<file path="src/rtl/imem_loader_pkg.sv">
// Shared definitions for the instruction-memory loader: FSM state encoding
// and default geometry of the imem port.
package imem_loader_pkg;

    typedef enum logic [1:0] {
        ST_IDLE = 2'd0,
        ST_LOAD = 2'd1,
        ST_DONE = 2'd2
    } state_e;

    localparam int DEF_PORTW     = 32;
    localparam int DEF_ADDRWIDTH = 7;

endpackage

</file>
<file path="src/rtl/imem_loader.sv">
// Write-side initiator for imem arbiter port 2. Takes a valid/ready stream of
// instruction words and writes them to consecutive addresses from BASE_ADDR,
// retrying any write that loses arbitration, and holds the core fetch off
// while a load is in progress.
//
// state   | meaning
// --------+-----------------------------------------------------------------
// ST_IDLE | after reset, no load requested yet; port 2 quiet
// ST_LOAD | accepting words and writing them; core fetch held (core_lock_x=0)
// ST_DONE | all requested words written; done=1 until the next start
module imem_loader
    import imem_loader_pkg::*;
#(
    parameter int          PORTW     = DEF_PORTW,
    parameter int          ADDRWIDTH = DEF_ADDRWIDTH,
    parameter int unsigned BASE_ADDR = 0
) (
    input  logic                 clk,
    input  logic                 rstx,
    input  logic                 start,
    input  logic [ADDRWIDTH:0]   num_words,
    input  logic [PORTW-1:0]     word_in,
    input  logic                 word_valid,
    output logic                 word_ready,
    output logic [PORTW-1:0]     d_2,
    output logic [ADDRWIDTH-1:0] addr_2,
    output logic                 en_2_x,
    output logic                 wr_2_x,
    output logic [PORTW-1:0]     bit_wr_2_x,
    input  logic                 mem_busy,
    output logic                 core_lock_x,
    output logic                 done
);

    localparam int                   CW     = ADDRWIDTH + 1;
    localparam logic [ADDRWIDTH-1:0] BASE_C = ADDRWIDTH'(BASE_ADDR);
    localparam logic [CW-1:0]        ONE_C  = CW'(1);

    state_e               state_q,   state_d;
    logic [ADDRWIDTH-1:0] addr_q,    addr_d;
    logic [CW-1:0]        rem_q,     rem_d;     // writes still to complete
    logic [CW-1:0]        uncap_q,   uncap_d;   // words still to be accepted
    logic                 pending_q, pending_d;
    logic [PORTW-1:0]     data_q,    data_d;
    logic                 lock_q,    lock_d;
    logic                 done_q,    done_d;

    logic accept;
    logic write_ok;

    // Handshake and write-completion qualifiers; mem_busy only reacts to the
    // registered en_2_x, so feeding it into word_ready cannot form a loop.
    always_comb begin
        word_ready = (state_q == ST_LOAD) && (uncap_q != '0) && (!pending_q || !mem_busy);
        accept     = word_valid && word_ready;
        write_ok   = pending_q && !mem_busy;
    end

    // Next-state logic: load sequencing, address/count updates and word capture.
    always_comb begin
        state_d   = state_q;
        addr_d    = addr_q;
        rem_d     = rem_q;
        uncap_d   = uncap_q;
        pending_d = pending_q;
        data_d    = data_q;
        lock_d    = lock_q;
        done_d    = done_q;
        case (state_q)
            ST_IDLE, ST_DONE: begin
                if (start) begin
                    addr_d    = BASE_C;
                    rem_d     = num_words;
                    uncap_d   = num_words;
                    pending_d = 1'b0;
                    if (num_words == '0) begin
                        state_d = ST_DONE;
                        lock_d  = 1'b1;
                        done_d  = 1'b1;
                    end else begin
                        state_d = ST_LOAD;
                        lock_d  = 1'b0;
                        done_d  = 1'b0;
                    end
                end
            end
            ST_LOAD: begin
                if (accept) begin
                    data_d    = word_in;
                    uncap_d   = uncap_q - ONE_C;
                    pending_d = 1'b1;
                end
                if (write_ok) begin
                    addr_d = addr_q + 1'b1;
                    rem_d  = rem_q - ONE_C;
                    if (!accept) begin
                        pending_d = 1'b0;
                    end
                    if (rem_q == ONE_C) begin
                        state_d   = ST_DONE;
                        pending_d = 1'b0;
                        lock_d    = 1'b1;
                        done_d    = 1'b1;
                    end
                end
            end
            default: state_d = ST_IDLE;
        endcase
    end

    // State registers; reset abandons any load in flight.
    always_ff @(posedge clk or negedge rstx) begin
        if (!rstx) begin
            state_q   <= ST_IDLE;
            addr_q    <= BASE_C;
            rem_q     <= '0;
            uncap_q   <= '0;
            pending_q <= 1'b0;
            data_q    <= '0;
            lock_q    <= 1'b1;
            done_q    <= 1'b0;
        end else begin
            state_q   <= state_d;
            addr_q    <= addr_d;
            rem_q     <= rem_d;
            uncap_q   <= uncap_d;
            pending_q <= pending_d;
            data_q    <= data_d;
            lock_q    <= lock_d;
            done_q    <= done_d;
        end
    end

    // Port-2 strobes follow the pending flag directly so reset drops them at once.
    always_comb begin
        en_2_x      = !pending_q;
        wr_2_x      = !pending_q;
        bit_wr_2_x  = pending_q ? '0 : '1;
        d_2         = data_q;
        addr_2      = addr_q;
        core_lock_x = lock_q;
        done        = done_q;
    end

endmodule
</file>
<file path="config.mk">
export PLATFORM = asap7
export DESIGN_NAME = imem_loader
export DESIGN_NICKNAME = d
export VERILOG_FILES = /design/src/rtl/imem_loader_pkg.sv /design/src/rtl/imem_loader.sv
export SDC_FILE = /design/constraint.sdc
export NUM_CORES = 1
export LEC_CHECK = 0
export BUFFER_PORTS_ARGS = -buffer_cell BUFx4_ASAP7_75t_R
export CAP_MARGIN = 10
export CELL_PAD_IN_SITES_DETAIL_PLACEMENT = 0
export CELL_PAD_IN_SITES_GLOBAL_PLACEMENT = 1
export CORE_UTILIZATION = 25
export CORNER = BC
export DETAILED_ROUTE_END_ITERATION = 8
export PLACE_DENSITY = 0.59
export SYNTH_ARGS = -nofsm -noshare
export SYNTH_HDL_FRONTEND = slang
export SYNTH_SLANG_ARGS = --single-unit
</file>
<file path="constraint.sdc">
# times in ps, capacitances in fF
create_clock -name clk -period 275 [get_ports clk]
set_input_delay 27.5 -clock clk [delete_from_list [all_inputs] [get_ports clk]]
set_output_delay 27.5 -clock clk [all_outputs]
set_load 0.5 [all_outputs]
</file>
<file path="asap7_excerpts/config.mk">
# From asap7/config.mk (excerpt)
# A value set with ?= is a default, which the design's own settings replace.
export DONT_USE_CELLS          = *x1p*_ASAP7* *xp*_ASAP7*
export DONT_USE_CELLS          += SDF* ICG*
export PLACE_DENSITY ?= 0.60
export MIN_ROUTING_LAYER       ?= M2
export MIN_CLK_ROUTING_LAYER   ?= M4
export MAX_ROUTING_LAYER       ?= M7
</file>
<file path="asap7_excerpts/tech.lef">
# From asap7/lef/asap7_tech_1x_201209.lef (excerpt)
LAYER M1
  TYPE ROUTING ;
  DIRECTION VERTICAL ;
  PITCH 0.036 ;
  WIDTH 0.018 ;
END M1
LAYER M2
  TYPE ROUTING ;
  DIRECTION HORIZONTAL ;
  WIDTH 0.018 ;
  PITCH 0.045 0.036 ;
END M2
LAYER M3
  TYPE ROUTING ;
  DIRECTION VERTICAL ;
  PITCH 0.036 ;
  WIDTH 0.018 ;
END M3
LAYER M4
  TYPE ROUTING ;
  DIRECTION HORIZONTAL ;
  PITCH 0.048 ;
  WIDTH 0.024 ;
END M4
LAYER M5
  TYPE ROUTING ;
  DIRECTION VERTICAL ;
  PITCH 0.048 ;
  WIDTH 0.024 ;
END M5
LAYER M6
  TYPE ROUTING ;
  DIRECTION HORIZONTAL ;
  PITCH 0.064 ;
  WIDTH 0.032 ;
END M6
LAYER M7
  TYPE ROUTING ;
  DIRECTION VERTICAL ;
  PITCH 0.064 ;
  WIDTH 0.032 ;
  TYPE ROUTING ;
  DIRECTION VERTICAL ;
END M7
# From asap7/lef/asap7sc7p5t_28_R_1x_220121a.lef (excerpt)
SITE asap7sc7p5t
  CLASS CORE ;
  SIZE 0.054 BY 0.270 ;
END asap7sc7p5t
</file>
<file path="asap7_excerpts/setRC.tcl">
# From asap7/setRC.tcl (excerpt)
# Resistance in kohm and capacitance in fF, per um of wire. Final timing uses extracted values instead.
set_layer_rc -layer M2 -resistance 4.62311E-02 -capacitance 1.84542E-01
set_layer_rc -layer M3 -resistance 3.63251E-02 -capacitance 1.53955E-01
set_layer_rc -layer M4 -resistance 2.03083E-02 -capacitance 1.89434E-01
set_layer_rc -layer M5 -resistance 1.93005E-02 -capacitance 1.71593E-01
set_layer_rc -layer M6 -resistance 1.18619E-02 -capacitance 1.76146E-01
set_layer_rc -layer M7 -resistance 1.25311E-02 -capacitance 1.47030E-01
set_wire_rc -signal -resistance 3.23151E-02 -capacitance 1.73323E-01
set_wire_rc -clock -resistance 5.13971E-02 -capacitance 1.44549E-01
</file>
<file path="asap7_excerpts/cells.lib">
/* Excerpt of the cell library that the flow read, with its values unchanged. Cells: for some kinds
   of gate, the type with the most total area after synthesis of run 1. It also covers part of the
   worst setup path after synthesis of run 1. Delay tables are given for some arcs of that path, cut
   to the rows and columns near its slews and loads. Of an arc's conditions, only those that set its
   delay on the path are kept. All files have the units and conditions of the first. Everything else
   is left out. */
/* asap7/lib/NLDM/asap7sc7p5t_AO_RVT_FF_nldm_211120.lib.gz */
library (asap7sc7p5t_AO_RVT_FF_nldm_211120) {
  delay_model : table_lookup;
  capacitive_load_unit (1,ff);
  leakage_power_unit : "1pW";
  time_unit : "1ps";
  voltage_unit : "1V";
  nom_temperature : 0;
  nom_voltage : 0.77;
  operating_conditions (PVT_0P77V_0C) {
    process : 1;
    temperature : 0;
    voltage : 0.77;
  }
  lu_table_template (delay_template_7x7_x1) {
    variable_1 : input_net_transition;
    variable_2 : total_output_net_capacitance;
  }
  cell (AO21x1_ASAP7_75t_R) {
    area : 0.08748;
    leakage_power () {
      value : 82.0151;
    }
    pin (Y) {
      direction : output;
      function : "(A1 * A2) + (B)";
    }
    pin (A1) {
      direction : input;
      capacitance : 0.620008;
    }
    pin (A2) {
      direction : input;
      capacitance : 0.634173;
    }
    pin (B) {
      direction : input;
      capacitance : 0.634463;
    }
  }
  cell (AO21x2_ASAP7_75t_R) {
    area : 0.10206;
    pin (Y) {
      direction : output;
      function : "(A1 * A2) + (B)";
      timing () {
        related_pin : "B";
        timing_sense : positive_unate;
        timing_type : combinational;
        when : "(!A1 * A2)";
        cell_rise (delay_template_7x7_x1) {
          index_1 ("5, 10");
          index_2 ("1.44, 2.88");
          values ( \
            "11.8225, 14.0856", \
            "13.3961, 15.6574" \
          );
        }
      }
    }
    pin (A1) {
      direction : input;
      capacitance : 0.619635;
    }
    pin (A2) {
      direction : input;
      capacitance : 0.635558;
    }
    pin (B) {
      direction : input;
      capacitance : 0.635811;
    }
  }
}
/* asap7/lib/NLDM/asap7sc7p5t_INVBUF_RVT_FF_nldm_220122.lib.gz */
library (asap7sc7p5t_INVBUF_RVT_FF_nldm_211120) {
  lu_table_template (delay_template_7x7_x1) {
    variable_1 : input_net_transition;
    variable_2 : total_output_net_capacitance;
  }
  cell (BUFx2_ASAP7_75t_R) {
    area : 0.0729;
    leakage_power () {
      value : 86.9786;
    }
    pin (Y) {
      direction : output;
      function : "A";
    }
    pin (A) {
      direction : input;
      capacitance : 0.577042;
    }
  }
  cell (BUFx3_ASAP7_75t_R) {
    area : 0.08748;
    pin (Y) {
      direction : output;
      function : "A";
      timing () {
        related_pin : "A";
        timing_sense : positive_unate;
        timing_type : combinational;
        cell_rise (delay_template_7x7_x1) {
          index_1 ("5, 10, 20, 40");
          index_2 ("5.76, 11.52");
          values ( \
            "16.1685, 21.4832", \
            "17.6644, 22.9715", \
            "20.3944, 25.6585", \
            "24.0605, 29.4169" \
          );
        }
      }
    }
    pin (A) {
      direction : input;
      capacitance : 0.693513;
    }
  }
  cell (INVx1_ASAP7_75t_R) {
    area : 0.04374;
    leakage_power () {
      value : 32.6162;
    }
    pin (Y) {
      direction : output;
      function : "!A";
    }
    pin (A) {
      direction : input;
      capacitance : 0.683716;
    }
  }
}
/* asap7/lib/NLDM/asap7sc7p5t_OA_RVT_FF_nldm_211120.lib.gz */
library (asap7sc7p5t_OA_RVT_FF_nldm_211120) {
  lu_table_template (delay_template_7x7_x1) {
    variable_1 : input_net_transition;
    variable_2 : total_output_net_capacitance;
  }
  cell (OA211x2_ASAP7_75t_R) {
    area : 0.11664;
    pin (Y) {
      direction : output;
      function : "(A1 * B * C) + (A2 * B * C)";
      timing () {
        related_pin : "A1";
        timing_sense : positive_unate;
        timing_type : combinational;
        cell_rise (delay_template_7x7_x1) {
          index_1 ("80, 160");
          index_2 ("1.44, 2.88, 5.76, 11.52");
          values ( \
            "33.9644, 36.8678, 41.6748, 50.0743", \
            "41.4382, 44.5349, 49.4355, 57.8493" \
          );
        }
      }
    }
    pin (A1) {
      direction : input;
      capacitance : 0.541166;
    }
    pin (A2) {
      direction : input;
      capacitance : 0.570419;
    }
    pin (B) {
      direction : input;
      capacitance : 0.437017;
    }
    pin (C) {
      direction : input;
      capacitance : 0.447261;
    }
  }
}
/* asap7/lib/NLDM/asap7sc7p5t_SIMPLE_RVT_FF_nldm_211120.lib.gz */
library (asap7sc7p5t_SIMPLE_RVT_FF_nldm_250407) {
  lu_table_template (delay_template_7x7) {
    variable_1 : input_net_transition;
    variable_2 : total_output_net_capacitance;
  }
  cell (AND2x2_ASAP7_75t_R) {
    area : 0.08748;
    cell_leakage_power : 91.3895;
    leakage_power () {
      value : 91.3895;
    }
    pin (Y) {
      direction : output;
      function : "(A * B)";
      timing () {
        related_pin : "B";
        timing_sense : positive_unate;
        timing_type : combinational;
        cell_rise (delay_template_7x7) {
          index_1 ("10, 20");
          index_2 ("1.44, 2.88");
          values ( \
            "16.0074, 18.5079", \
            "18.674, 21.1732" \
          );
        }
      }
    }
    pin (A) {
      direction : input;
      capacitance : 0.565527;
    }
    pin (B) {
      direction : input;
      capacitance : 0.577011;
    }
  }
  cell (AND3x2_ASAP7_75t_R) {
    area : 0.10206;
    pin (Y) {
      direction : output;
      function : "(A * B * C)";
      timing () {
        related_pin : "B";
        timing_sense : positive_unate;
        timing_type : combinational;
        cell_rise (delay_template_7x7) {
          index_1 ("10, 20, 40");
          index_2 ("1.44, 2.88, 5.76, 11.52");
          values ( \
            "21.4611, 24.3906, 29.2467, 37.6778", \
            "23.4622, 26.3911, 31.2366, 39.6655", \
            "26.777, 29.763, 34.7034, 43.2075" \
          );
        }
      }
    }
    pin (A) {
      direction : input;
      capacitance : 0.654126;
    }
    pin (B) {
      direction : input;
      capacitance : 0.612335;
    }
    pin (C) {
      direction : input;
      capacitance : 0.645518;
    }
  }
}
/* asap7/lib/NLDM/asap7sc7p5t_SEQ_RVT_FF_nldm_220123.lib */
library (asap7sc7p5t_SEQ_RVT_FF_nldm_220123) {
  lu_table_template (delay_template_7x7) {
    variable_1 : input_net_transition;
    variable_2 : total_output_net_capacitance;
  }
  cell (DFFASRHQNx1_ASAP7_75t_R) {
    area : 0.37908;
    leakage_power () {
      value : 190.671;
    }
    pin (QN) {
      direction : output;
      function : "IQN";
      timing () {
        related_pin : "CLK";
        timing_sense : non_unate;
        timing_type : rising_edge;
        cell_rise (delay_template_7x7) {
          index_1 ("5, 10, 20");
          index_2 ("11.52, 23.04");
          values ( \
            "72.4464, 103.23", \
            "74.0094, 104.727", \
            "76.7139, 107.432" \
          );
        }
      }
    }
    pin (CLK) {
      direction : input;
      capacitance : 0.503152;
    }
    pin (D) {
      direction : input;
      capacitance : 0.623429;
    }
    pin (RESETN) {
      direction : input;
      capacitance : 0.802909;
    }
    pin (SETN) {
      direction : input;
      capacitance : 1.16446;
    }
    ff (IQN,IQNN) {
      clear : "!SETN";
      clocked_on : "CLK";
      next_state : "!D";
      preset : "!RESETN";
    }
  }
}
</file>
* Use of the excerpt's cells after synthesis of run 1
** Cells by type
- DFFASRHQNx1 :: number 60, total area 22.745 µm²
- AO21x1 :: number 38, total area 3.324 µm²
- AND2x2 :: number 37, total area 3.237 µm²
- BUFx2 :: number 36, total area 2.624 µm²
- INVx1 :: number 55, total area 2.406 µm²
- BUFx3 :: number 6, total area 0.525 µm²
- AO21x2 :: number 5, total area 0.510 µm²
- OA211x2 :: number 4, total area 0.467 µm²
- AND3x2 :: number 1, total area 0.102 µm²
- types not in the excerpt (27) :: number 110, total area 12.495 µm²
- total :: number 352, total area 48.435 µm²

* Worst setup path after synthesis of run 1, arc by arc
Ideal clock, no wire load.
** Start of the path
- Path kind :: register to register
- Launch clock arrival :: 0.0 ps
** Arc by arc
- DFFASRHQNx1 :: pins CLK to QN, edge in and out rise to rise, input transition 0.0 ps, fanout 39, output load 23.02 fF, arc delay 101.7 ps, output arrival 101.7 ps
- OA211x2 :: pins A1 to Y, edge in and out rise to rise, input transition 141.8 ps, fanout 4, output load 3.03 fF, arc delay 43.0 ps, output arrival 144.7 ps
- AND3x2 :: pins B to Y, edge in and out rise to rise, input transition 17.7 ps, fanout 6, output load 3.81 fF, arc delay 27.5 ps, output arrival 172.2 ps
- BUFx3 :: pins A to Y, edge in and out rise to rise, input transition 17.5 ps, fanout 10, output load 5.76 fF, arc delay 19.7 ps, output arrival 191.9 ps
- AND2x2 :: pins B to Y, edge in and out rise to rise, input transition 14.8 ps, fanout 1, output load 0.63 fF, arc delay 15.9 ps, output arrival 207.8 ps
- AO21x2 :: pins B to Y, edge in and out rise to rise, input transition 6.2 ps, fanout 1, output load 0.62 fF, arc delay 10.9 ps, output arrival 218.7 ps
** At the end point
- Arrival time :: 218.7 ps
- Data required time :: 260.4 ps
- Slack :: 41.6 ps

==> impl_metrics.py, run 1 <==
metrics = {
    "floorplan": {
        "num_rows": 51,
        "start_util": 0.2535,
        "core_um2": 191.1,
        "die_h_um": 15.92,
        "die_w_um": 15.92,
        "die_area_um2": 253.4,
        "ioPinCount": 121,
    },
    "detailed_routing": {
        "drc_errors": 0,
        "viasPerCell": 6.052,
        "first_pass_iters": 4,
        "ant_nets": 0,
        "wl_per_cell_um": 1.943,
        "totalWireLength_um": 1187,
        "dr.first_iter.drc_count": 82,
        "vias": 3698,
    },
    "run_status": {
        "status": "finished clean",
    },
    "cts": {
        "postCtsSetupRepairBufs": 0,
        "root_buffer": "BUFx4",
        "htreeDepth": 3,
        "worstSkewPairLatency_ps": 46,
        "max-clock-path-buffers": 2,
        "numCtsBuffers": 9,
        "cts.sinks": 60,
        "cts_hold_buf": 3,
        "clkTransAtPathRegs_ps": 16,
        "cts_tree": "built",
        "post_cts_resized": 0,
    },
    "global_routing": {
        "grt_overflow_total": 0,
        "grt_first_pass_wirelength_um": 1795,
        "track_usage": 0.05674,
        "grt_pass1_vias": 3464,
        "grt_max_degree": 61,
    },
    "sta": {
        "max_freq_mhz": 4543,
        "setup_violations": 0,
        "setup-tns-final_ps": 0,
        "timing.final.crit_share": 0.8004,
        "fin_skew_ps": 2.980,
        "worst_slew_pin_slew_ps": 122.9,
        "rsz0062_at_grt": "false",
        "maxSlewViolCount": 0,
        "timing.hold.ws_ps": 2.551,
        "finalCriticalPeriod_ps": 220.1,
        "finalHoldViolations": 0,
        "maxSlewHeadroom": 0.6161,
    },
    "critical_path": {
        "arrival_ps": 254,
        "rr_startpoint": "state_q[0]",
        "r2r_end": "rem_q[3]",
        "cp.required_ps": 309,
        "r2r_slack_ps": 55,
        "end_kind": "flip-flop",
        "critical_path_class": "reg2reg",
        "crit_fanout": 19,
        "reg2reg_depth": 6,
        "critPathLaunchType": "flip-flop",
    },
    "final_layout": {
        "drive_above_1_share": 0.4224,
        "diodes": 0,
        "areaGrowthSynthToFinish_pct": 34.38,
        "final_util": 0.3406,
        "nets": 549,
    },
    "synth": {
        "synth_top_cell_by_area": "DFFASRHQNx1",
        "synth_common_cells": "DFFASRHQNx1 (60), INVx1 (55), AO21x1 (38)",
        "synthDistinctLibCells": 36,
        "synth_comb_area_leader": "compound AO/OA/AOI/OAI gates",
        "avgSynthCellArea_um2": 0.1376,
        "yosysMostFrequentCell": "DFFASRHQNx1",
        "synth_top_area_share": 0.4696,
        "ys_ff_latch": 60,
        "yosys.area_share.xor_xnor": 0.003612,
        "yosys.area_share.simple": 0.1598,
        "synthAdderAreaFrac": 0,
        "synth_area_leaders": "DFFASRHQNx1 (47%), AO21x1 (6.9%), AND2x2 (6.7%)",
        "synth_area_um2": 48.44,
        "ys.flop_type": "DFFASRHQNx1",
        "ys_warn_count": 1,
        "synthCells": 352,
        "async_reset_ff_frac": 1.000,
        "synth-compound-area-share": 0.2282,
        "seq_area_frac_synth": 0.4696,
    },
    "hold_path": {
        "hold_depth": 3,
        "min_to": "uncap_q[1]",
        "min-delay-start": "num_words[1]",
        "hp-class": "in2reg",
    },
    "placed_design": {
        "place_hpwl_um": 858.2,
        "io_buffers": 120,
        "finalWeightedCongestion": 0.5287,
    },
    "pwr": {
        "power_mw": 2.035,
        "vdd_ir_drop_max_v": 0.004479,
        "p_per_area_nw_per_um2": 31270,
        "p_leak_nw": 33.05,
    },
    "flow_run": {
        "cap_violations": 0,
    },
}
-- cell type report --
type / count / area, um^2
fill: 953 / 126.0
sequential: 60 / 22.74
tap: 102 / 2.974
tie: 60 / 2.624
multi-input combinational: 186 / 18.97
timing repair buffer: 130 / 13.05
clock inverter: 1 / 0.08748
inverter: 57 / 2.537
clock buffer: 15 / 2.100
-- layout by cell type, fill, tap and decap left out, types with 2 or more instances in the layout --
master	instances
NOR2x1	2
OAI21x1	13
OR2x2	2
AOI21x1	3
BUFx2	6
NAND2x2	2
AND3x1	8
AND5x1	2
AO21x2	5
AND2x2	37
BUFx3	5
OR3x1	9
OAI22x1	3
AO32x1	9
OA211x2	4
OA21x2	12
AND4x2	2
INVx1	55
AOI22x1	12
DFFASRHQNx1	60
OR4x1	6
TIEHIx1	60
NAND2x1	9
AO21x1	38
BUFx4	129
BUFx12	4
-- layer usage --
layer	vias up	wire length, um	track usage
M4	73	111	0.01814
M7	-	0	0
M3	224	501	0.09885
M2	2020	496	0.1378
M1	1381	-	-
M6	0	0	0
M5	0	78	0.02605
-- state kept, by name, summed over array words and instances (netlist names) --
register	count
d_2	32
rem_q	8
uncap_q	8
addr_2	7
state_q	2
core_lock_x	1
done	1
pending_q	1
-- where the power goes --
group / switching [mW] / internal (mW) / total [mW]
clock network: 0.128 / 0.198 / 0.326
logic: 0.451 / 0.609 / 1.06
registers: 0.118 / 0.532 / 0.650
total: 0.697 / 1.34 / 2.04
-- logic make-up (layout without fill, tap and decap cells) --
logic type	count (synthesis)	count (layout)
DFF	60	60
AOI/OAI and AO/OA	102	102
other	1	60
buffers and inverters	105	203
xor gates and xnor gates	1	1
and+or+nand+nor	83	83
-- per-stage QoR --
stage	cell area, um^2	worst slack (ps)	cells
2_1_floorplan	51.02	41.64	411
3_3_place_gp	62.53	62.01	590
3_5_place_dp	62.53	59.10	590
4_1_cts	64.94	53.78	609
5_1_grt	65.09	47.47	611
6_report	65.09	54.88	611
-- how the worst max path moves through the flow --
stage,startpoint,to,slack (ps),cells past startpoint
floorplan,pending_q,d_2[19],42,5
global placement,state_q[0],d_2[8],62,5
detailed placement,state_q[0],rem_q[3],59,6
CTS,state_q[0],word_ready,54,4
global route,state_q[0],word_ready,47,4
finish,state_q[0],rem_q[3],55,6
-- worst max-delay path, cell delays in order (launching register included) --
cell and delay (ps):
DFFASRHQNx1 61, INVx3 14, NAND2x1 56, BUFx3 36, AO21x1 16, NAND2x1 8, AOI22x1 12
Note: power is estimated with default switching activity, not from simulation.
==> run 2, diff against run 1 <==
--- a/config.mk
+++ b/config.mk
@@ -5,6 +5,7 @@
 export SDC_FILE = /design/constraint.sdc
 export NUM_CORES = 1
 export LEC_CHECK = 0
+export ABC_AREA = 1
 export BUFFER_PORTS_ARGS = -buffer_cell BUFx4_ASAP7_75t_R
 export CAP_MARGIN = 10
 export CELL_PAD_IN_SITES_DETAIL_PLACEMENT = 0
==> constraint.sdc (replaced) <==
# times in ps, capacitances in fF
create_clock -name clk -period 210 [get_ports clk]
set_input_delay 21 -clock clk [delete_from_list [all_inputs] [get_ports clk]]
set_output_delay 21 -clock clk [all_outputs]
set_load 0.5 [all_outputs]
==> run 2 against run 1 <==
  * Global-route usage shrank 0.30 points
  * Area after synthesis grew 5.3%
  * Die area grew 4.6%
  * Critical path type is now reg2out
  * Largest power group unchanged
==> impl_metrics.py, run 2 <==
metrics = {
    "run_status": {
        "status": "finished clean",
    },
    "synth": {
        "synthCells": 386,
        "yosysMostFrequentCell": "INVx1",
        "synth_comb_area_leader": "simple AND/OR/NAND/NOR gates",
        "synth_top_area_share": 0.4461,
        "synthDistinctLibCells": 28,
        "synth_area_um2": 50.99,
        "ys_ff_latch": 60,
        "ys.flop_type": "DFFASRHQNx1",
        "synthAdderAreaFrac": 0,
        "synth_common_cells": "INVx1 (65), DFFASRHQNx1 (60), NOR2x1 (53)",
        "synth_area_leaders": "DFFASRHQNx1 (45%), NOR2x1 (9.1%), AO21x1 (7.4%)",
        "seq_area_frac_synth": 0.4461,
        "async_reset_ff_frac": 1.000,
        "ys_warn_count": 1,
        "synth_top_cell_by_area": "DFFASRHQNx1",
        "yosys.area_share.simple": 0.2159,
        "avgSynthCellArea_um2": 0.1321,
        "yosys.area_share.xor_xnor": 0.01258,
        "synth-compound-area-share": 0.1942,
    },
    "global_routing": {
        "grtUsagem2": 0.1311,
        "grt_pass1_vias": 3589,
        "grt_overflow_total": 0,
        "track_usage": 0.05376,
        "grt_max_degree": 44,
        "grt_first_pass_wirelength_um": 1817,
        "m4_usage": 0.01667,
        "busiest_layer": "M2",
        "use_m3": 0.09684,
    },
    "pwr": {
        "switchingPower_mw": 1.212,
        "seq_power_share": 0.288,
        "switching_share": 0.3955,
        "p_per_area_nw_per_um2": 42520,
        "vdd_ir_drop_max_v": 0.006516,
        "clkPwrFrac": 0.128,
        "share_comb_of_total_power": 0.584,
        "p_leak_nw": 37.17,
        "internal_power_mw": 1.853,
    },
    "placed_design": {
        "place_ws_ps": 17.23,
        "place_hpwl_um": 891.1,
        "finalWeightedCongestion": 0.5502,
        "placed_area_um2": 67.01,
        "placedCellCount": 637,
        "io_buffers": 120,
    },
    "cts": {
        "cts_tree": "built",
        "max-clock-path-buffers": 2,
        "worstSkewPairLatency_ps": 46,
        "htreeDepth": 3,
        "clkTransAtPathRegs_ps": 16,
        "cts.sinks": 60,
        "numCtsBuffers": 9,
        "root_buffer": "BUFx4",
    },
    "critical_path": {
        "critical_path_class": "reg2out",
        "path_cells": "NAND2x2 > NOR2x2 > BUFx4f > AOI21x1 > BUFx4",
        "arrival_ps": 181,
        "critPathLaunchType": "flip-flop",
        "cp_slowest_stage_delay_ps": 50,
        "end_kind": "output pin",
        "cp_num_buf_inv": 2,
        "slowest_stage": "DFFASRHQNx1",
        "crit_fanout": 5,
        "cp_top_family": "flip-flops",
        "crit_cells": 5,
        "cp.required_ps": 189,
        "reg2reg_depth": 6,
    },
    "detailed_routing": {
        "ant_nets": 0,
        "first_pass_iters": 3,
        "viasPerCell": 5.392,
        "wl_per_cell_um": 1.666,
        "totalWireLength_um": 1156,
        "dr.first_iter.drc_count": 64,
        "drc_errors": 0,
        "vias": 3742,
    },
    "sta": {
        "setup_ws_ps": 7.950,
        "timing.final.crit_share": 0.9621,
        "rsz0062_at_grt": "false",
        "maxSlewHeadroom": 0.7528,
        "timing.hold.ws_ps": 3.623,
        "fin_skew_ps": 2.552,
        "worst_slew_pin_slew_ps": 79.12,
        "finalHoldViolations": 0,
        "max_freq_mhz": 4949,
        "setup_violations": 0,
        "maxSlewViolCount": 0,
        "finalCriticalPeriod_ps": 202.0,
    },
    "final_layout": {
        "largest_reg_flops": 32,
        "areaGrowthSynthToFinish_pct": 41.38,
        "diodes": 0,
        "layout.cells.non_filler": 694,
        "design_area_um2": 72.08,
        "drive_above_1_share": 0.3949,
        "layout_commonest_cell": "BUFx4",
        "nets": 630,
        "layout_common_cells": "BUFx4 (129), INVx1 (65), DFFASRHQNx1 (60), TIEHIx1 (60), NOR2x1 (49)",
    },
    "floorplan": {
        "die_area_um2": 265.0,
        "core_um2": 199.4,
        "num_rows": 52,
        "ioPinCount": 121,
        "die_w_um": 16.28,
        "die_h_um": 16.28,
        "start_util": 0.2557,
    },
    "flow_run": {
        "cap_violations": 0,
    },
    "hold_path": {
        "hp-class": "in2reg",
        "hold_depth": 3,
    },
}
[run 2: cell types whose count changed in the layout (fill, tap and decap cells not counted), sizes merged, moves of 13 or more]
cell / change
BUF: +43
NAND2: +23
INV: +13
NOR2: +56
AND2: -28
[run 2: worst reg2reg max path, stage by stage (launching register included)]
cell	delay, ps
DFFASRHQNx1	58
NOR2x2	21
NAND2x2	15
AOI211x1	17
BUFx6f	30
NOR2x1	30
AO21x1	14
[run 2: logic make-up (layout without fill, tap and decap cells)]
family	count (synthesis)	count (layout)
other	1	60
flip-flops	60	60
buffers and inverters	114	259
AO/OA/AOI/OAI	94	94
AND/OR/NAND/NOR	113	113
XOR/XNOR	4	4
[run 2: cell type report]
| class | instances | area (um^2) |
|---|---|---|
| well taps | 104 | 3.033 |
| repair buffers | 174 | 16.62 |
| inverters | 69 | 3.091 |
| fillers | 991 | 127.3 |
| clock inverters | 2 | 0.1604 |
| tie cells | 60 | 2.624 |
| multi-input cells | 211 | 21.96 |
| flip-flops and latches | 60 | 22.74 |
| clock buffers | 14 | 1.852 |
[run 2: path summary, 6_finish.rpt]
kind	startpoint	to	slack, ps
setup reg to reg	state_q[0]	d_2[8]	13
hold / removal	word_in[1]	d_2[1]	4
hold reg to reg	done	done	39
min in group asynchronous	rstx	uncap_q[2]	11
setup / recovery	uncap_q[1]	word_ready	8
max in group asynchronous	rstx	d_2[31]	133
[run 2: per-stage QoR]
stage          setup TNS (ps)  total power, mW  utilization
2_1_floorplan           -1376            2.201            -
3_3_place_gp                0            2.658       0.3361
3_5_place_dp                0            2.670       0.3361
4_1_cts                     0            3.084       0.3601
5_1_grt                     0            3.197       0.3615
6_report                    0            3.065       0.3615
[run 2: metal layers]
metal | up-vias | part of all wire | routed length [um]
M1 | 1501 | - | -
M2 | 1997 | 0.45 | 519
M3 | 179 | 0.44 | 507
M4 | 65 | 0.069 | 80
M5 | 0 | 0.042 | 48
M6 | 0 | 0 | 0
M7 | - | 0 | 0
[run 2: what timing repair did]
item / CTS / global route
hold buffers: 37 / 1
cloned: 0 / 0
pin swaps: 0 / 2
setup endpoints to repair: 1 / 1
setup buffers: 1 / 2
hold endpoints to repair: 74 / 1
resized for setup: 0 / 1
[run 2: power groups by stage]
stage | Combinational (mW) | Sequential [mW] | Clock (mW)
floorplan | 1.29 | 0.906 | 0
global placement | 1.76 | 0.897 | 0
detailed placement | 1.77 | 0.900 | 0
CTS | 1.80 | 0.888 | 0.400
global route | 1.88 | 0.898 | 0.415
finish | 1.79 | 0.884 | 0.392
==> run 3, diff against run 2 <==
--- a/config.mk
+++ b/config.mk
@@ -14,6 +14,7 @@
 export CORNER = BC
 export DETAILED_ROUTE_END_ITERATION = 8
 export PLACE_DENSITY = 0.59
+export SLEW_MARGIN = 25
 export SYNTH_ARGS = -nofsm -noshare
 export SYNTH_HDL_FRONTEND = slang
 export SYNTH_SLANG_ARGS = --single-unit
==> constraint.sdc (replaced) <==
# times in ps, capacitances in fF
create_clock -name clk -period 225 [get_ports clk]
set_input_delay 22.5 -clock clk [delete_from_list [all_inputs] [get_ports clk]]
set_output_delay 22.5 -clock clk [all_outputs]
set_load 0.5 [all_outputs]
==> run 3 against run 2 <==
  * Sequential power decreased by 5.7%
  * Final cell count decreased by 1.3%
  * Core utilization down 0.70 points
  * First-iteration DRC count up 7.8%
  * Sequential share of layout area increased by 0.62 points
  * Die area did not move
  * Critical endpoint unchanged
  * Via count decreased by 1.4%
  * Critical path depth fell by 1
  * Worst hold slack gained 0.80 ps
  * Clock-buffer cell count decreased by 3
  * Largest power group unchanged
  * Global-route usage is 0.12 points lower
  * Worst setup slack improved by 16 ps
==> impl_metrics.py, run 3 (same netlist as run 2, synthesis figures left out) <==
metrics = {
    "run_status": {
        "status": "finished clean",
    },
    "global_routing": {
        "grt_first_pass_wirelength_um": 1760,
        "grt_pass1_vias": 3520,
        "track_usage": 0.05256,
        "grt_overflow_total": 0,
        "grt_max_degree": 44,
    },
    "cts": {
        "clkTransAtPathRegs_ps": 17,
        "htreeDepth": 3,
        "root_buffer": "BUFx4",
        "max-clock-path-buffers": 2,
        "postCtsSetupRepairBufs": 0,
        "numCtsBuffers": 9,
        "cts.sinks": 60,
        "worstSkewPairLatency_ps": 47,
        "cts_tree": "built",
        "post_cts_resized": 0,
    },
    "critical_path": {
        "rr_startpoint": "uncap_q[0]",
        "arrival_ps": 179,
        "critPathLaunchType": "flip-flop",
        "crit_fanout": 6,
        "cp.required_ps": 203,
        "r2r_end": "d_2[0]",
        "reg2reg_depth": 6,
        "critical_path_class": "reg2out",
        "end_kind": "output pin",
        "r2r_slack_ps": 25,
    },
    "final_layout": {
        "ff_latch_area_um2": 22.74,
        "drive_above_1_share": 0.3838,
        "largest_reg_flops": 32,
        "layout_commonest_cell": "BUFx4",
        "layout.cells.non_filler": 685,
        "fill_cells": 969,
        "layout_common_cells": "BUFx4 (129), INVx1 (65), DFFASRHQNx1 (60), TIEHIx1 (60), NOR2x1 (49)",
        "areaGrowthSynthToFinish_pct": 38.63,
        "multi_input_area_um2": 21.90,
        "nets": 621,
        "diodes": 0,
        "design_area_um2": 70.68,
    },
    "sta": {
        "fin_skew_ps": 2.806,
        "finalHoldViolations": 0,
        "maxSlewHeadroom": 0.6903,
        "finalCriticalPeriod_ps": 201.2,
        "worst_slew_pin_slew_ps": 99.10,
        "max_freq_mhz": 4971,
        "setup_violations": 0,
        "rsz0062_at_grt": "false",
        "timing.final.crit_share": 0.8941,
        "maxSlewViolCount": 0,
        "timing.hold.ws_ps": 4.425,
        "setup_ws_ps": 23.82,
        "setup-tns-final_ps": 0,
    },
    "detailed_routing": {
        "m4_length_um": 86,
        "vias": 3691,
        "wl_per_cell_um": 1.645,
        "dr.first_iter.drc_count": 69,
        "viasPerCell": 5.388,
        "drc_errors": 0,
        "wl_m3_um": 523,
        "ant_nets": 0,
        "wirelength_m2_um": 461,
        "first_pass_iters": 3,
        "totalWireLength_um": 1127,
    },
    "floorplan": {
        "ioPinCount": 121,
        "core_um2": 199.4,
        "die_w_um": 16.28,
        "num_rows": 52,
        "start_util": 0.2557,
        "die_h_um": 16.28,
        "die_area_um2": 265.0,
    },
    "placed_design": {
        "place_hpwl_um": 867.2,
        "finalWeightedCongestion": 0.5317,
        "placedCellCount": 633,
        "place_ws_ps": 29.31,
        "placed_area_um2": 66.41,
        "io_buffers": 120,
    },
    "pwr": {
        "p_leak_nw": 35.84,
        "vdd_ir_drop_max_v": 0.006121,
        "p_per_area_nw_per_um2": 38790,
    },
    "hold_path": {
        "hold_depth": 3,
        "min-delay-start": "word_in[12]",
        "min_to": "d_2[12]",
        "hp-class": "in2reg",
    },
    "flow_run": {
        "cap_violations": 0,
    },
}
run 3: layout make-up:
type                       count  area share
tie                           60     0.03713
clock inverter                 5    0.005982
sequential                    60      0.3218
tap                          104     0.04290
multi-input combinational    211      0.3098
inverter                      69     0.04352
timing repair buffer         165      0.2215
clock buffer                  11     0.01733
run 3: worst max-delay path by stage:
| stage | slack (ps) | from | to | cells past startpoint |
|---|---|---|---|---|
| global route | 15 | state_q[1] | word_ready | 5 |
| detailed placement | 29 | state_q[0] | state_q[1] | 7 |
| CTS | 22 | uncap_q[0] | word_ready | 4 |
| global placement | 32 | state_q[1] | d_2[26] | 7 |
| floorplan | -16 | pending_q | uncap_q[6] | 8 |
| finish | 24 | uncap_q[0] | word_ready | 4 |
run 3: metal layers:
| metal | up-vias | share of wire | GRT usage |
|---|---|---|---|
| M5 | 2 | 0.049 | 0.01792 |
| M2 | 1954 | 0.41 | 0.1184 |
| M7 | - | 0 | 0 |
| M3 | 179 | 0.46 | 0.09752 |
| M1 | 1483 | - | - |
| M4 | 73 | 0.076 | 0.02440 |
| M6 | 0 | 0 | 0 |
run 3: through the flow:
stage / util / total power [mW]
2_1_floorplan: - / 2.050
3_3_place_gp: 0.3331 / 2.437
3_5_place_dp: 0.3331 / 2.447
4_1_cts: 0.3541 / 2.771
5_1_grt: 0.3545 / 2.864
6_report: 0.3545 / 2.741
run 3: what timing repair did:
item / CTS / global route
hold buffers: 35 / 1
hold endpoints to repair: 75 / 2
setup endpoints to repair: 0 / 0
run 3: worst max-delay path: stages, from the launching register on:
cell         delay (ps)
DFFASRHQNx1          54
NAND2x2              20
NOR2x2               19
AOI21x1              16
BUFx4                21
run 3: report_power, final:
| group | leakage, nW | internal [mW] | switching (mW) | total, mW |
|---|---|---|---|---|
| Combinational | 27.7 | 0.815 | 0.786 | 1.60 |
| Clock | 1.27 | 0.144 | 0.162 | 0.306 |
| Sequential | 6.85 | 0.662 | 0.172 | 0.834 |
| Total | 35.8 | 1.62 | 1.12 | 2.74 |
